**config.mk**
```make
export PLATFORM = ihp-sg13g2
export DESIGN_NAME = result_tx_interface_flat
export DESIGN_NICKNAME = d
export VERILOG_FILES = /design/src/rtl/result_tx_interface_pkg.sv /design/src/rtl/result_tx_interface_if.sv /design/src/rtl/result_tx_interface.sv /design/src/flat_wrapper.sv
export SDC_FILE = /design/constraint.sdc
export NUM_CORES = 1
export LEC_CHECK = 0
export BUFFER_PORTS_ARGS = -buffer_cell sg13g2_buf_2
export CAP_MARGIN = 20
export CORE_AREA = 17 17 80 83
export DETAILED_ROUTE_END_ITERATION = 8
export DIE_AREA = 0 0 97 100
export PLACE_DENSITY = 0.51
export SETUP_SLACK_MARGIN = 0.3
export SYNTH_ARGS = -nofsm -noshare
export SYNTH_HDL_FRONTEND = slang
export SYNTH_SLANG_ARGS = --single-unit
```
**constraint.sdc**
```tcl
create_clock -name i_clock -period 1 [get_ports i_clock]
set_clock_uncertainty 0.15 [all_clocks]
set_input_delay 0.05 -clock i_clock [delete_from_list [all_inputs] [get_ports i_clock]]
set_output_delay 0.05 -clock i_clock [all_outputs]
set_load 0.03 [all_outputs]
```
**src/rtl/result_tx_interface_pkg.sv**
```systemverilog
// ============================================================================
// Module : result_tx_interface_pkg
// Brief  : Shared types and constants for the result transmit interface:
//          UART byte width, default frame header byte and the FSM state type.
// Rev    : 1.0  initial release
// ============================================================================
`default_nettype none

package result_tx_interface_pkg;

    // Width of one UART character.
    localparam int NB_BYTE = 8;

    // Frame header byte used when the header option is built in.
    localparam logic [NB_BYTE-1:0] HEADER_DEFAULT = 8'hA5;

    // Transmit sequencer states.
    typedef enum logic [1:0] {
        ST_IDLE  = 2'b00,
        ST_START = 2'b01,
        ST_WAIT  = 2'b10
    } state_t;

endpackage

`default_nettype wire

```
**src/rtl/result_tx_interface_if.sv**
```systemverilog
// ============================================================================
// Module : result_tx_interface_if
// Brief  : Bundle between the ALU / uart_tx side and result_tx_interface.
//          slave  modport : the result_tx_interface block itself
//          master modport : the environment (ALU + uart_tx)
// Signals:
//   i_result  [NB_DATA]  ALU result to transmit
//   i_valid              1-cycle strobe qualifying i_result
//   i_tx_done            1-cycle pulse from uart_tx, byte shifted out
//   o_tx_data [NB_BYTE]  byte presented to uart_tx
//   o_tx_start           1-cycle pulse, uart_tx loads o_tx_data
//   o_busy               high whenever a frame is in progress
//   o_overrun            sticky, a result was dropped while busy
// Rev    : 1.0  initial release
// ============================================================================
`default_nettype none

interface result_tx_interface_if #(
    parameter int NB_DATA = 8
);
    import result_tx_interface_pkg::*;

    logic [NB_DATA-1:0] i_result;
    logic               i_valid;
    logic               i_tx_done;
    logic [NB_BYTE-1:0] o_tx_data;
    logic               o_tx_start;
    logic               o_busy;
    logic               o_overrun;

    modport slave (
        input  i_result,
        input  i_valid,
        input  i_tx_done,
        output o_tx_data,
        output o_tx_start,
        output o_busy,
        output o_overrun
    );

    modport master (
        output i_result,
        output i_valid,
        output i_tx_done,
        input  o_tx_data,
        input  o_tx_start,
        input  o_busy,
        input  o_overrun
    );

endinterface

`default_nettype wire

```
**src/rtl/result_tx_interface.sv**
```systemverilog
// ============================================================================
// Module : result_tx_interface
// Brief  : Captures an ALU result on i_valid, splits it into bytes (LSB first)
//          and hands them one at a time to uart_tx with a start/done handshake.
//          Build option TX_HEADER_EN: prefix every frame with the HEADER byte.
// Ports  :
//   i_clock  system clock, rising edge
//   i_reset  asynchronous reset, active low
//   bus      result_tx_interface_if.slave (result/valid/done in,
//            tx_data/tx_start/busy/overrun out)
// Params :
//   NB_DATA  result width, multiple of 8 (must match the bus instance)
//   HEADER   frame header byte (only used with TX_HEADER_EN)
// Rev    : 1.0  initial release
// ============================================================================
`default_nettype none

module result_tx_interface
    import result_tx_interface_pkg::*;
#(
    parameter int                 NB_DATA = 8,
    parameter logic [NB_BYTE-1:0] HEADER  = HEADER_DEFAULT
) (
    input  wire logic              i_clock,
    input  wire logic              i_reset,
    result_tx_interface_if.slave   bus
);

    localparam int NBYTES = NB_DATA / NB_BYTE;
`ifdef TX_HEADER_EN
    localparam int NFRAME = NBYTES + 1;
`else
    localparam int NFRAME = NBYTES;
`endif
    localparam int                NB_FRAME = NFRAME * NB_BYTE;
    localparam int                NB_CNT   = $clog2(NBYTES + 2);
    localparam logic [NB_CNT-1:0] CNT_LOAD = NB_CNT'(NFRAME);
    localparam logic [NB_CNT-1:0] CNT_ONE  = NB_CNT'(1);

    state_t              state_q,   state_d;
    logic [NB_FRAME-1:0] shift_q,   shift_d;
    logic [NB_CNT-1:0]   cnt_q,     cnt_d;
    logic [NB_BYTE-1:0]  tx_data_q, tx_data_d;
    logic                overrun_q, overrun_d;

    logic [NB_FRAME-1:0] frame_in;
    logic [NB_FRAME-1:0] shift_next;

    // Header sits in the low byte so that it leaves first.
`ifdef TX_HEADER_EN
    assign frame_in = {bus.i_result, HEADER};
`else
    assign frame_in = bus.i_result;
`endif

    assign shift_next = shift_q >> NB_BYTE;

    always_comb begin
        state_d   = state_q;
        shift_d   = shift_q;
        cnt_d     = cnt_q;
        tx_data_d = tx_data_q;
        // Any strobe outside IDLE is lost, including one coinciding with the
        // final i_tx_done (the FSM is still in WAIT on that edge).
        overrun_d = overrun_q | (bus.i_valid && (state_q != ST_IDLE));

        case (state_q)
            ST_IDLE: begin
                if (bus.i_valid) begin
                    shift_d   = frame_in;
                    cnt_d     = CNT_LOAD;
                    tx_data_d = frame_in[NB_BYTE-1:0];
                    state_d   = ST_START;
                end
            end
            ST_START: begin
                state_d = ST_WAIT;
            end
            ST_WAIT: begin
                if (bus.i_tx_done) begin
                    cnt_d = cnt_q - CNT_ONE;
                    if (cnt_q > CNT_ONE) begin
                        shift_d   = shift_next;
                        tx_data_d = shift_next[NB_BYTE-1:0];
                        state_d   = ST_START;
                    end else begin
                        state_d = ST_IDLE;
                    end
                end
            end
            default: begin
                state_d = ST_IDLE;
            end
        endcase
    end

    always_ff @(posedge i_clock or negedge i_reset) begin
        if (!i_reset) begin
            state_q   <= ST_IDLE;
            shift_q   <= '0;
            cnt_q     <= '0;
            tx_data_q <= '0;
            overrun_q <= 1'b0;
        end else begin
            state_q   <= state_d;
            shift_q   <= shift_d;
            cnt_q     <= cnt_d;
            tx_data_q <= tx_data_d;
            overrun_q <= overrun_d;
        end
    end

    assign bus.o_tx_data  = tx_data_q;
    assign bus.o_tx_start = (state_q == ST_START);
    assign bus.o_busy     = (state_q != ST_IDLE);
    assign bus.o_overrun  = overrun_q;

endmodule

`default_nettype wire

```
**src/flat_wrapper.sv**
```systemverilog
// flat-port wrapper written by rule: the top's interface ports become plain ports
module result_tx_interface_flat import result_tx_interface_pkg::*;
#(
    parameter int                 NB_DATA = 8,
    parameter logic [NB_BYTE-1:0] HEADER  = HEADER_DEFAULT
)
  (i_clock, i_reset, bus_i_result, bus_i_valid, bus_i_tx_done, bus_o_tx_data, bus_o_tx_start, bus_o_busy, bus_o_overrun);
  result_tx_interface_if #(.NB_DATA(NB_DATA)) bus_i ();
  input  wire logic i_clock;
  input  wire logic i_reset;
  input wire logic [$bits(bus_i.i_result)-1:0] bus_i_result;
  input wire logic [$bits(bus_i.i_valid)-1:0] bus_i_valid;
  input wire logic [$bits(bus_i.i_tx_done)-1:0] bus_i_tx_done;
  output wire logic [$bits(bus_i.o_tx_data)-1:0] bus_o_tx_data;
  output wire logic [$bits(bus_i.o_tx_start)-1:0] bus_o_tx_start;
  output wire logic [$bits(bus_i.o_busy)-1:0] bus_o_busy;
  output wire logic [$bits(bus_i.o_overrun)-1:0] bus_o_overrun;
  assign bus_i.i_result = bus_i_result;
  assign bus_i.i_valid = bus_i_valid;
  assign bus_i.i_tx_done = bus_i_tx_done;
  assign bus_o_tx_data = bus_i.o_tx_data;
  assign bus_o_tx_start = bus_i.o_tx_start;
  assign bus_o_busy = bus_i.o_busy;
  assign bus_o_overrun = bus_i.o_overrun;
  result_tx_interface #(.NB_DATA(NB_DATA), .HEADER(HEADER)) u_core (.i_clock(i_clock), .i_reset(i_reset), .bus(bus_i));
endmodule
```
Word-level counts from Yosys, hierarchy flattened
Cells that the tools add are included.
{"block": "word_totals", "reg_bits": 13, "latchBits": 0, "ram_bits": 0, "mem_bits_ro": 0, "out_inout_bits": 11, "memories": 0}
{"block": "classes", "n_addsub": 1, "n_mul": 0, "n_div": 0, "magnitude_cmp": 1, "eq_ne": 5, "n_shift": 0, "muxes": 10, "bitwise_logic": 1, "reduce_logical": 7}
{"op": "$mux W8", "count": 3}
{"op": "$pmux W8 S2", "count": 1}
{"op": "$mux W2", "count": 3}
{"op": "$pmux W2 S3", "count": 1}
{"op": "$ne A2 B2 Y1 const B", "count": 2}
{"op": "$pmux W2 S2", "count": 1}
{"op": "$reduce_and A4 Y1", "count": 1}
{"op": "$reduce_bool A2 Y1", "count": 2}
{"op": "$reduce_and A3 Y1", "count": 1}
{"op": "$eq A2 B1 Y1 const B", "count": 1}
{"op": "$eq A2 B2 Y1 const B", "count": 1}
{"op": "$gt A2 B1 Y1 const B", "count": 1}
{"op": "$logic_not A2 Y1", "count": 1}
{"op": "$ne A2 B1 Y1 const B", "count": 1}
{"op": "$reduce_and A2 Y1", "count": 1}
{"op": "$sub A2 B1 Y2 const B", "count": 1}
{"op": "$logic_and A1 B1 Y1", "count": 1}
{"op": "$mux W1", "count": 1}
{"op": "$or A1 B1 Y1", "count": 1}

Logic depth before layout (Yosys ltp)
Gate-level depths: netlist (run 1).
{"block": "depth", "depth_word": 4, "mapped_depth": 4, "ltp_nobuf": 3}

Worst setup path before layout (run 1)
No wires, ideal clock.
{"block": "synth_timing", "path_type": "register to register", "start": "register u_core.state_q[1]", "end": "register u_core.tx_data_q[0] (netlist: u_core.bus.o_tx_data[0])", "t_arrival_ns": 0.680, "slack_ns": 0.051, "stages_incl_launch_ff": 5, "n_path_buf": 1, "period_less_slack_ns": 0.949, "path_cell_list": "dfrbpq_1 -> nand2b_2 -> a21o_1 -> buf_4 -> a21o_1"}
{"block": "synth_between", "elab_chain_cells": 3}
{"item": "start: declaration", "line": "result_tx_interface.sv:40", "source": "state_t state_q, state_d;"}
{"item": "start signal: assignment", "line": "result_tx_interface.sv:105", "source": "state_q <= state_d;"}
{"item": "$eq A2 B2 Y1 / $logic_not A2 Y1 (equally long branches)"}
{"item": "$ne A2 B1 Y1 (no source line) (tied with other cells)"}
{"item": "$reduce_and A4 Y1 (no source line)"}
{"item": "end signal: assignment", "line": "result_tx_interface.sv:108", "source": "tx_data_q <= tx_data_d;"}
{"item": "end: declaration", "line": "result_tx_interface.sv:43", "source": "logic [NB_BYTE-1:0] tx_data_q, tx_data_d;"}
Several ways; a longest one is shown, not always the timed one.
A chain may end at the register's enable or synchronous reset.

Worst setup path after layout (run 1)
{"block": "layout_timing", "start": "register u_core.state_q[1]", "end": "register u_core.tx_data_q[6] (netlist: u_core.bus.o_tx_data[6])"}
Same word-level chain as after synthesis.

==> run metrics, run 1 <==
status=complete, but fails checks; failing checks=negative hold slack; DR vias/cell=5.13; clk buf depth=2; tap cells=0; Final ANT Viol Nets=0; Comb pwr share=42.5%; Avg Cell Area, Syn=17.7 um2; leak pwr=143 nW; Fill cells=254; WS Path Type=reg2reg; Reg2Reg Setup Slack=0.1 ns; Flop pwr share=50.0%; R2R Path End=u_core.bus.o_tx_data[6]$_DFFE_PN0P_; Tcrit/Tclk final=90.3%; Hold Crit Start=bus_i_result[4]; ANT cells=0; HP Class=in2reg; sw frac=27.6%; max-cap violations=0; startpoint types=flip-flop; port bufs=22; routed length on Metal4=0 um; fin. max-slew vios=0; Cell Count Post-Placement=87; Metal3 wire len=1110 um; Register-to-Register Path Depth=4; WL per Instance=21.8 um; vias in the first global route=554; internal cell power=1.62 mW; Max Fclk=1.11 GHz; Synth top area share=58.9%; library cells used by synthesis=15; Top Ports=23; Root Buffer=buf_2; Post-Syn Instances=61; wl on Metal2=1090 um; initial antenna violation count=0; maximum vdd ir drop=5820 uV; synthesized cell area=1080 um2; DRC violations left=0; multiplexer share of the synthesized area=0%; final core occ=42.3%; CTS Hold Bufs=1; area of the core region=3770 um2; Crit. End Element=flip-flop; post-route insts no fill=101; Rel. slew slack=93.8%; Die Y=100 um; XOR/XNOR share of the synthesized area=0%; gr usage total=3.43%; Placer Congestion=0.508; crit path time final=0.903 ns; unrepaired setup endpoints after global routing=yes; fin area=1600 um2; Clock Latency Late Sink=0.17 ns; post-synthesis simple-gate area fraction=16.9%; routed vias=518; Sink Count=13; initial core utilization=28.7%; worst-path maximum fanout=4; Pwr Density=1400 nW/um2; H-tree depth=1; first-pass GRT wire length=3420 um; hold path cells=4; drt first pass iters=4; Worst-path clk slew=0.07 ns; Rows=16; CTS tree=done; die area=9700 um2; Synth warnings=1; Final #Nets=114; Final Hold Fails=15; largest net degree at the start of global routing=9; main combinational cell family by area after synthesis=simple AND/OR/NAND/NOR gates; Yosys top cell by area=dfrbpq_1; cts bufs inserted=3; final WL=2200 um; DP Wirelength=1610 um; post-synthesis sequential area ratio=58.9%; grt total ovfl=0; Finish-stage setup viols=0; syn nets=73; Die X=97 um; Fin Setup TNS=0 ns; DP Area=1310 um2; Compound-Gate Fraction of Synth Area=16.6%; P&R area growth vs syn=47.7%; max-fanout violation count=0; Seq cells post-synth=13; Data required, critical path=0.92 ns; Area contributors post-synth=dfrbpq_1 (59%), a21o_1 (13%), nor3_1 (7.6%), inv_1 (5.5%), nor2_1 (2.0%); final hold slack=-0.0566 ns; Worst Max-Slew Pin Slew=0.155 ns; switching pwr=620 uW; CP Data Arrival Time=0.82 ns; Clock power frac=7.5%; worst-case hold path end point=u_core.bus.o_tx_data[4]$_DFFE_PN0P_; drt first-iter violations=18; Worst R2R Start=u_core.state_q[1]$_DFFE_PN0P_; share of layout cells above drive strength 1=44.6%
per-stage QoR:
step / setup slack, ns / power (mW)
2_1_floorplan: 0.0794 / 1.50
5_1_grt: 0.0665 / 2.37
3_3_place_gp: 0.0814 / 1.74
3_5_place_dp: 0.0673 / 1.74
4_1_cts: 0.0987 / 2.14
6_report: 0.0973 / 2.24
area by class of cell:
| type | count | area [um2] | area share, % |
|---|---|---|---|
| Clock buffer | 3 | 27.2 | 1.70 |
| Sequential cell | 13 | 653 | 40.9 |
| Multi-Input combinational cell | 35 | 385 | 24.1 |
| Inverter | 11 | 59.9 | 3.75 |
| Timing Repair Buffer | 38 | 466 | 29.2 |
| Clock inverter | 1 | 5.44 | 0.341 |
power groups by stage:
stage	Sequential (mW)	Combinational (mW)	Clock (mW)
3_5_place_dp	1.10	0.643	0
3_3_place_gp	1.10	0.646	0
2_1_floorplan	1.21	0.291	0
5_1_grt	1.14	1.02	0.204
6_report	1.12	0.953	0.169
4_1_cts	1.10	0.870	0.177
worst max-delay path: stages, from the launching register on:
cell	delay, ns
dfrbpq_2	0.21
nand2b_2	0.11
a21o_1	0.12
buf_2	0.09
a21o_1	0.12
synthesized netlist by cell type:
cell	number
nor2_1	3
nor2b_1	2
buf_4	1
a21o_1	11
inv_1	11
a22oi_1	2
o21ai_1	2
nand2b_2	1
or2_1	2
nor3_1	9
buf_1	1
nand3_1	1
or2_2	1
dfrbpq_1	13
nand2b_1	1
how the worst max path moves through the flow:
stage                                  startpoint                                   to  slack, ns  cells after the start
floorplan           u_core.state_q[1]$_DFFE_PN0P_  u_core.bus.o_tx_data[0]$_DFFE_PN0P_       0.08                      4
global placement    u_core.state_q[1]$_DFFE_PN0P_  u_core.bus.o_tx_data[3]$_DFFE_PN0P_       0.08                      4
detailed placement  u_core.state_q[1]$_DFFE_PN0P_  u_core.bus.o_tx_data[7]$_DFFE_PN0P_       0.07                      4
CTS                 u_core.state_q[1]$_DFFE_PN0P_  u_core.bus.o_tx_data[6]$_DFFE_PN0P_        0.1                      4
global route        u_core.state_q[1]$_DFFE_PN0P_                           bus_o_busy       0.07                      3
finish              u_core.state_q[1]$_DFFE_PN0P_  u_core.bus.o_tx_data[6]$_DFFE_PN0P_        0.1                      4
repair_timing:
action / in CTS / in global routing
pin swaps: 0 / 1
endpoints found under the hold margin: 17 / 15
setup buffers: 7 / 2
resized for setup: 22 / 13
setup endpoints to repair: 23 / 24
kinds of logic after synthesis:
group                  count (synthesis)
DFF                                   13
and+or+nand+nor                       20
AOI/OAI and AO/OA                     15
buffers and inverters                 13
state kept, by name (all words and copies together), names as in the netlist:
signal / cells
u_core.bus.o_tx_data: 8
u_core.cnt_q: 2
u_core.state_q: 2
u_core.bus.o_overrun: 1
per-layer routing:
metal | global-route usage, % | up-vias | part of all wire [%]
Metal2 | 7.73 | 226 | 50
Metal1 | - | 292 | -
Metal3 | 6.19 | 0 | 50
Metal4 | 0 | 0 | 0
Metal5 | 0 | - | 0
layout by cell type (no fill, tap or decap), types with 3 or more instances in the layout:
master | Yosys | layout
a21o_1 | 11 | 11
buf_1 | 1 | 10
buf_2 | 0 | 19
buf_4 | 1 | 3
buf_8 | 0 | 8
dfrbpq_1 | 13 | 4
dfrbpq_2 | 0 | 9
inv_1 | 11 | 12
nor2_1 | 3 | 3
nor3_1 | 9 | 7
(Power assumes the default switching activity.)
==> run 2: changes to the inputs <==
--- a/config.mk
+++ b/config.mk
@@ -7,9 +7,9 @@
 export LEC_CHECK = 0
 export BUFFER_PORTS_ARGS = -buffer_cell sg13g2_buf_2
 export CAP_MARGIN = 20
-export CORE_AREA = 17 17 80 83
+export CORE_AREA = 18 18 81 84
 export DETAILED_ROUTE_END_ITERATION = 8
-export DIE_AREA = 0 0 97 100
+export DIE_AREA = 0 0 99 102
 export PLACE_DENSITY = 0.51
 export SETUP_SLACK_MARGIN = 0.3
 export SYNTH_ARGS = -nofsm -noshare
==> run 2 against run 1 <==
The flow still finishes with violations (negative hold slack). Core utilization up 0.50 points. Final cell count grew 5.0%. Hold slack worse by 0.0058 ns. Wire length grew 5.9%. Count of clock-buffer cells in the layout did not move. Sequential share of layout area decreased by 3.0 points. First-iteration DRC count decreased by 28%. Register-to-register slack hardly changed. Total power increased by 7.0%. Maximum frequency fell by 1.4%. Largest cell class unchanged. Largest power group unchanged.
==> run metrics, run 2 (synthesis results as in run 1) <==
leak pwr=156 nW (+9.0%); Final #Nets=119 (+4.4%); clk buf depth=2 (unchanged); worst-path maximum fanout=7 (+3); Largest register FFs=8 (unchanged); tap cells=0 (unchanged); Clock Latency Late Sink=0.18 ns (about the same); Final Hold Fails=15 (unchanged); unrepaired setup endpoints after global routing=yes; H-tree depth=1 (unchanged); failing checks=negative hold slack; gr usage total=3.58% (+0.15 points); Tcrit/Tclk final=91.6% (+1.3 points); initial core utilization=27.0% (-1.7 points); WS Path Type=reg2reg; Placer Congestion=0.498 (-2.0%); share of layout cells above drive strength 1=45.3% (+0.73 points); post-route insts no fill=106 (+5.0%); Rel. slew slack=95.7% (+1.9 points); initial antenna violation count=0 (unchanged); P&R area growth vs syn=58.7%; HP Class=in2reg; switching pwr=665 uW (+7.3%); WL per Instance=22.0 um (+0.86%); max-cap violations=0 (unchanged); DRC violations left=0 (unchanged); Die X=99 um (+2.1%); drt first pass iters=2 (-2); status=complete, but fails checks; routed length on Metal4=8 um (+8 um); fin area=1720 um2 (+7.5%); Pwr Density=1400 nW/um2 (-0.51%); CTS Hold Bufs=1 (unchanged); DP Wirelength=1620 um (+0.93%); Finish-stage setup viols=0 (unchanged); port bufs=22 (unchanged); Clock power frac=7.3% (-0.2 points); startpoint types=flip-flop; Flop pwr share=46.6% (-3.4 points); ANT cells=0 (unchanged); crit path time final=0.916 ns (+0.0132 ns); Sink Count=13 (unchanged); final WL=2330 um (+5.9%); most common cell after layout, fill and taps aside=buf_2; Root Buffer=buf_2; routed vias=552 (+6.6%); drt first-iter violations=13 (-5); maximum vdd ir drop=10500 uV (+80%); sw frac=27.7% (+0.10 points); Worst-path clk slew=0.08 ns (about the same); vias in the first global route=617 (+11%); max-fanout violation count=0 (unchanged); DP Area=1310 um2 (+0.56%); Worst Max-Slew Pin Slew=0.107 ns (-0.0479 ns); CP Data Arrival Time=0.84 ns (+0.02 ns); Cell Count Post-Placement=87 (unchanged); Final ANT Viol Nets=0 (unchanged); Top Ports=23 (unchanged); fin. max-slew vios=0 (unchanged); die area=10100 um2 (+4.1%); CTS tree=done; grt total ovfl=0 (unchanged); wl on Metal2=1240 um (+13%); area of the core region=4010 um2 (+6.2%); first-pass GRT wire length=3890 um (+14%); Crit. End Element=flip-flop; Rows=17 (+1); cts bufs inserted=3 (unchanged); final hold slack=-0.0623 ns (-0.00577 ns); Data required, critical path=0.92 ns (about the same); internal cell power=1.73 mW (+6.8%); Comb pwr share=46.1% (+3.6 points); Metal3 wire len=1090 um (-2.3%); largest net degree at the start of global routing=9 (unchanged); commonest non-fill, non-tap cells in the layout=buf_2 (17), buf_8 (13), inv_1 (12), buf_1 (12), a21o_1 (11); Max Fclk=1.09 GHz (-1.4%); Fin Setup TNS=0 ns (unchanged); Die Y=102 um (+2.0%); DR vias/cell=5.21 (+1.5%)
## run 2: cell types whose count changed in the layout (fill, tap and decap cells not counted), sizes merged
cell,before,now
buf,40,45
## run 2: worst max-delay path, cell delays in order (launching register included)
cell,delay [ns]
dfrbpq_2,0.21
nand2b_2,0.11
a21o_1,0.13
buf_4,0.09
a21o_1,0.12
## run 2: final cells by class
class / count / area, um2
Clock buffer: 3 / 27.2
Clock inverter: 1 / 5.44
Fill cell: 258 / 2290
Inverter: 11 / 59.9
Multi-Input combinational cell: 35 / 392
Sequential cell: 13 / 651
Timing Repair Buffer: 43 / 581
## run 2: worst paths after layout
check / start / to / slack [ns] / cells after the start
min in group asynchronous: i_reset / u_core.state_q[1]$_DFFE_PN0P_ / -0.04 / 1
setup reg to reg: u_core.state_q[1]$_DFFE_PN0P_ / u_core.bus.o_tx_data[0]$_DFFE_PN0P_ / 0.08 / 4
setup / recovery: u_core.state_q[1]$_DFFE_PN0P_ / u_core.bus.o_tx_data[0]$_DFFE_PN0P_ / 0.08 / 4
hold reg to reg: u_core.bus.o_tx_data[1]$_DFFE_PN0P_ / u_core.bus.o_tx_data[1]$_DFFE_PN0P_ / 0.19 / 1
max in group asynchronous: i_reset / u_core.bus.o_tx_data[2]$_DFFE_PN0P_ / 0.55 / 2
hold / removal: bus_i_result[4] / u_core.bus.o_tx_data[4]$_DFFE_PN0P_ / -0.06 / 4
## run 2: timing repair
action,CTS,global route
pin swaps,4,0
resized for setup,31,11
setup endpoints to repair,24,24
setup buffers,13,1
endpoints found under the hold margin,17,15
## run 2: routing by layer
layer | global-route usage [%] | part of all wire, % | up-vias
Metal1 | - | - | 301
Metal2 | 8.60 | 53 | 249
Metal3 | 5.95 | 47 | 2
Metal4 | 0 | 0.34 | 0
Metal5 | 0 | 0 | -
## run 2: per-stage QoR
stage               util (%)  worst slack (ns)  hold slack, ns  total power [mW]
finish                  42.8            0.0841         -0.0623              2.40
CTS                     41.2            0.0881         -0.0718              2.34
floorplan                  -            0.0794        -0.00299              1.50
detailed placement      32.8            0.0533           0.109              1.76
global placement        32.8            0.0902           0.114              1.75
global route            42.8            0.0402         -0.0670              2.52
## run 2: power groups by stage
stage / Sequential [mW] / Combinational (mW) / Clock [mW]
floorplan: 1.21 / 0.291 / 0
global placement: 1.09 / 0.652 / 0
detailed placement: 1.09 / 0.663 / 0
CTS: 1.09 / 1.06 / 0.182
global route: 1.14 / 1.19 / 0.196
finish: 1.12 / 1.11 / 0.175
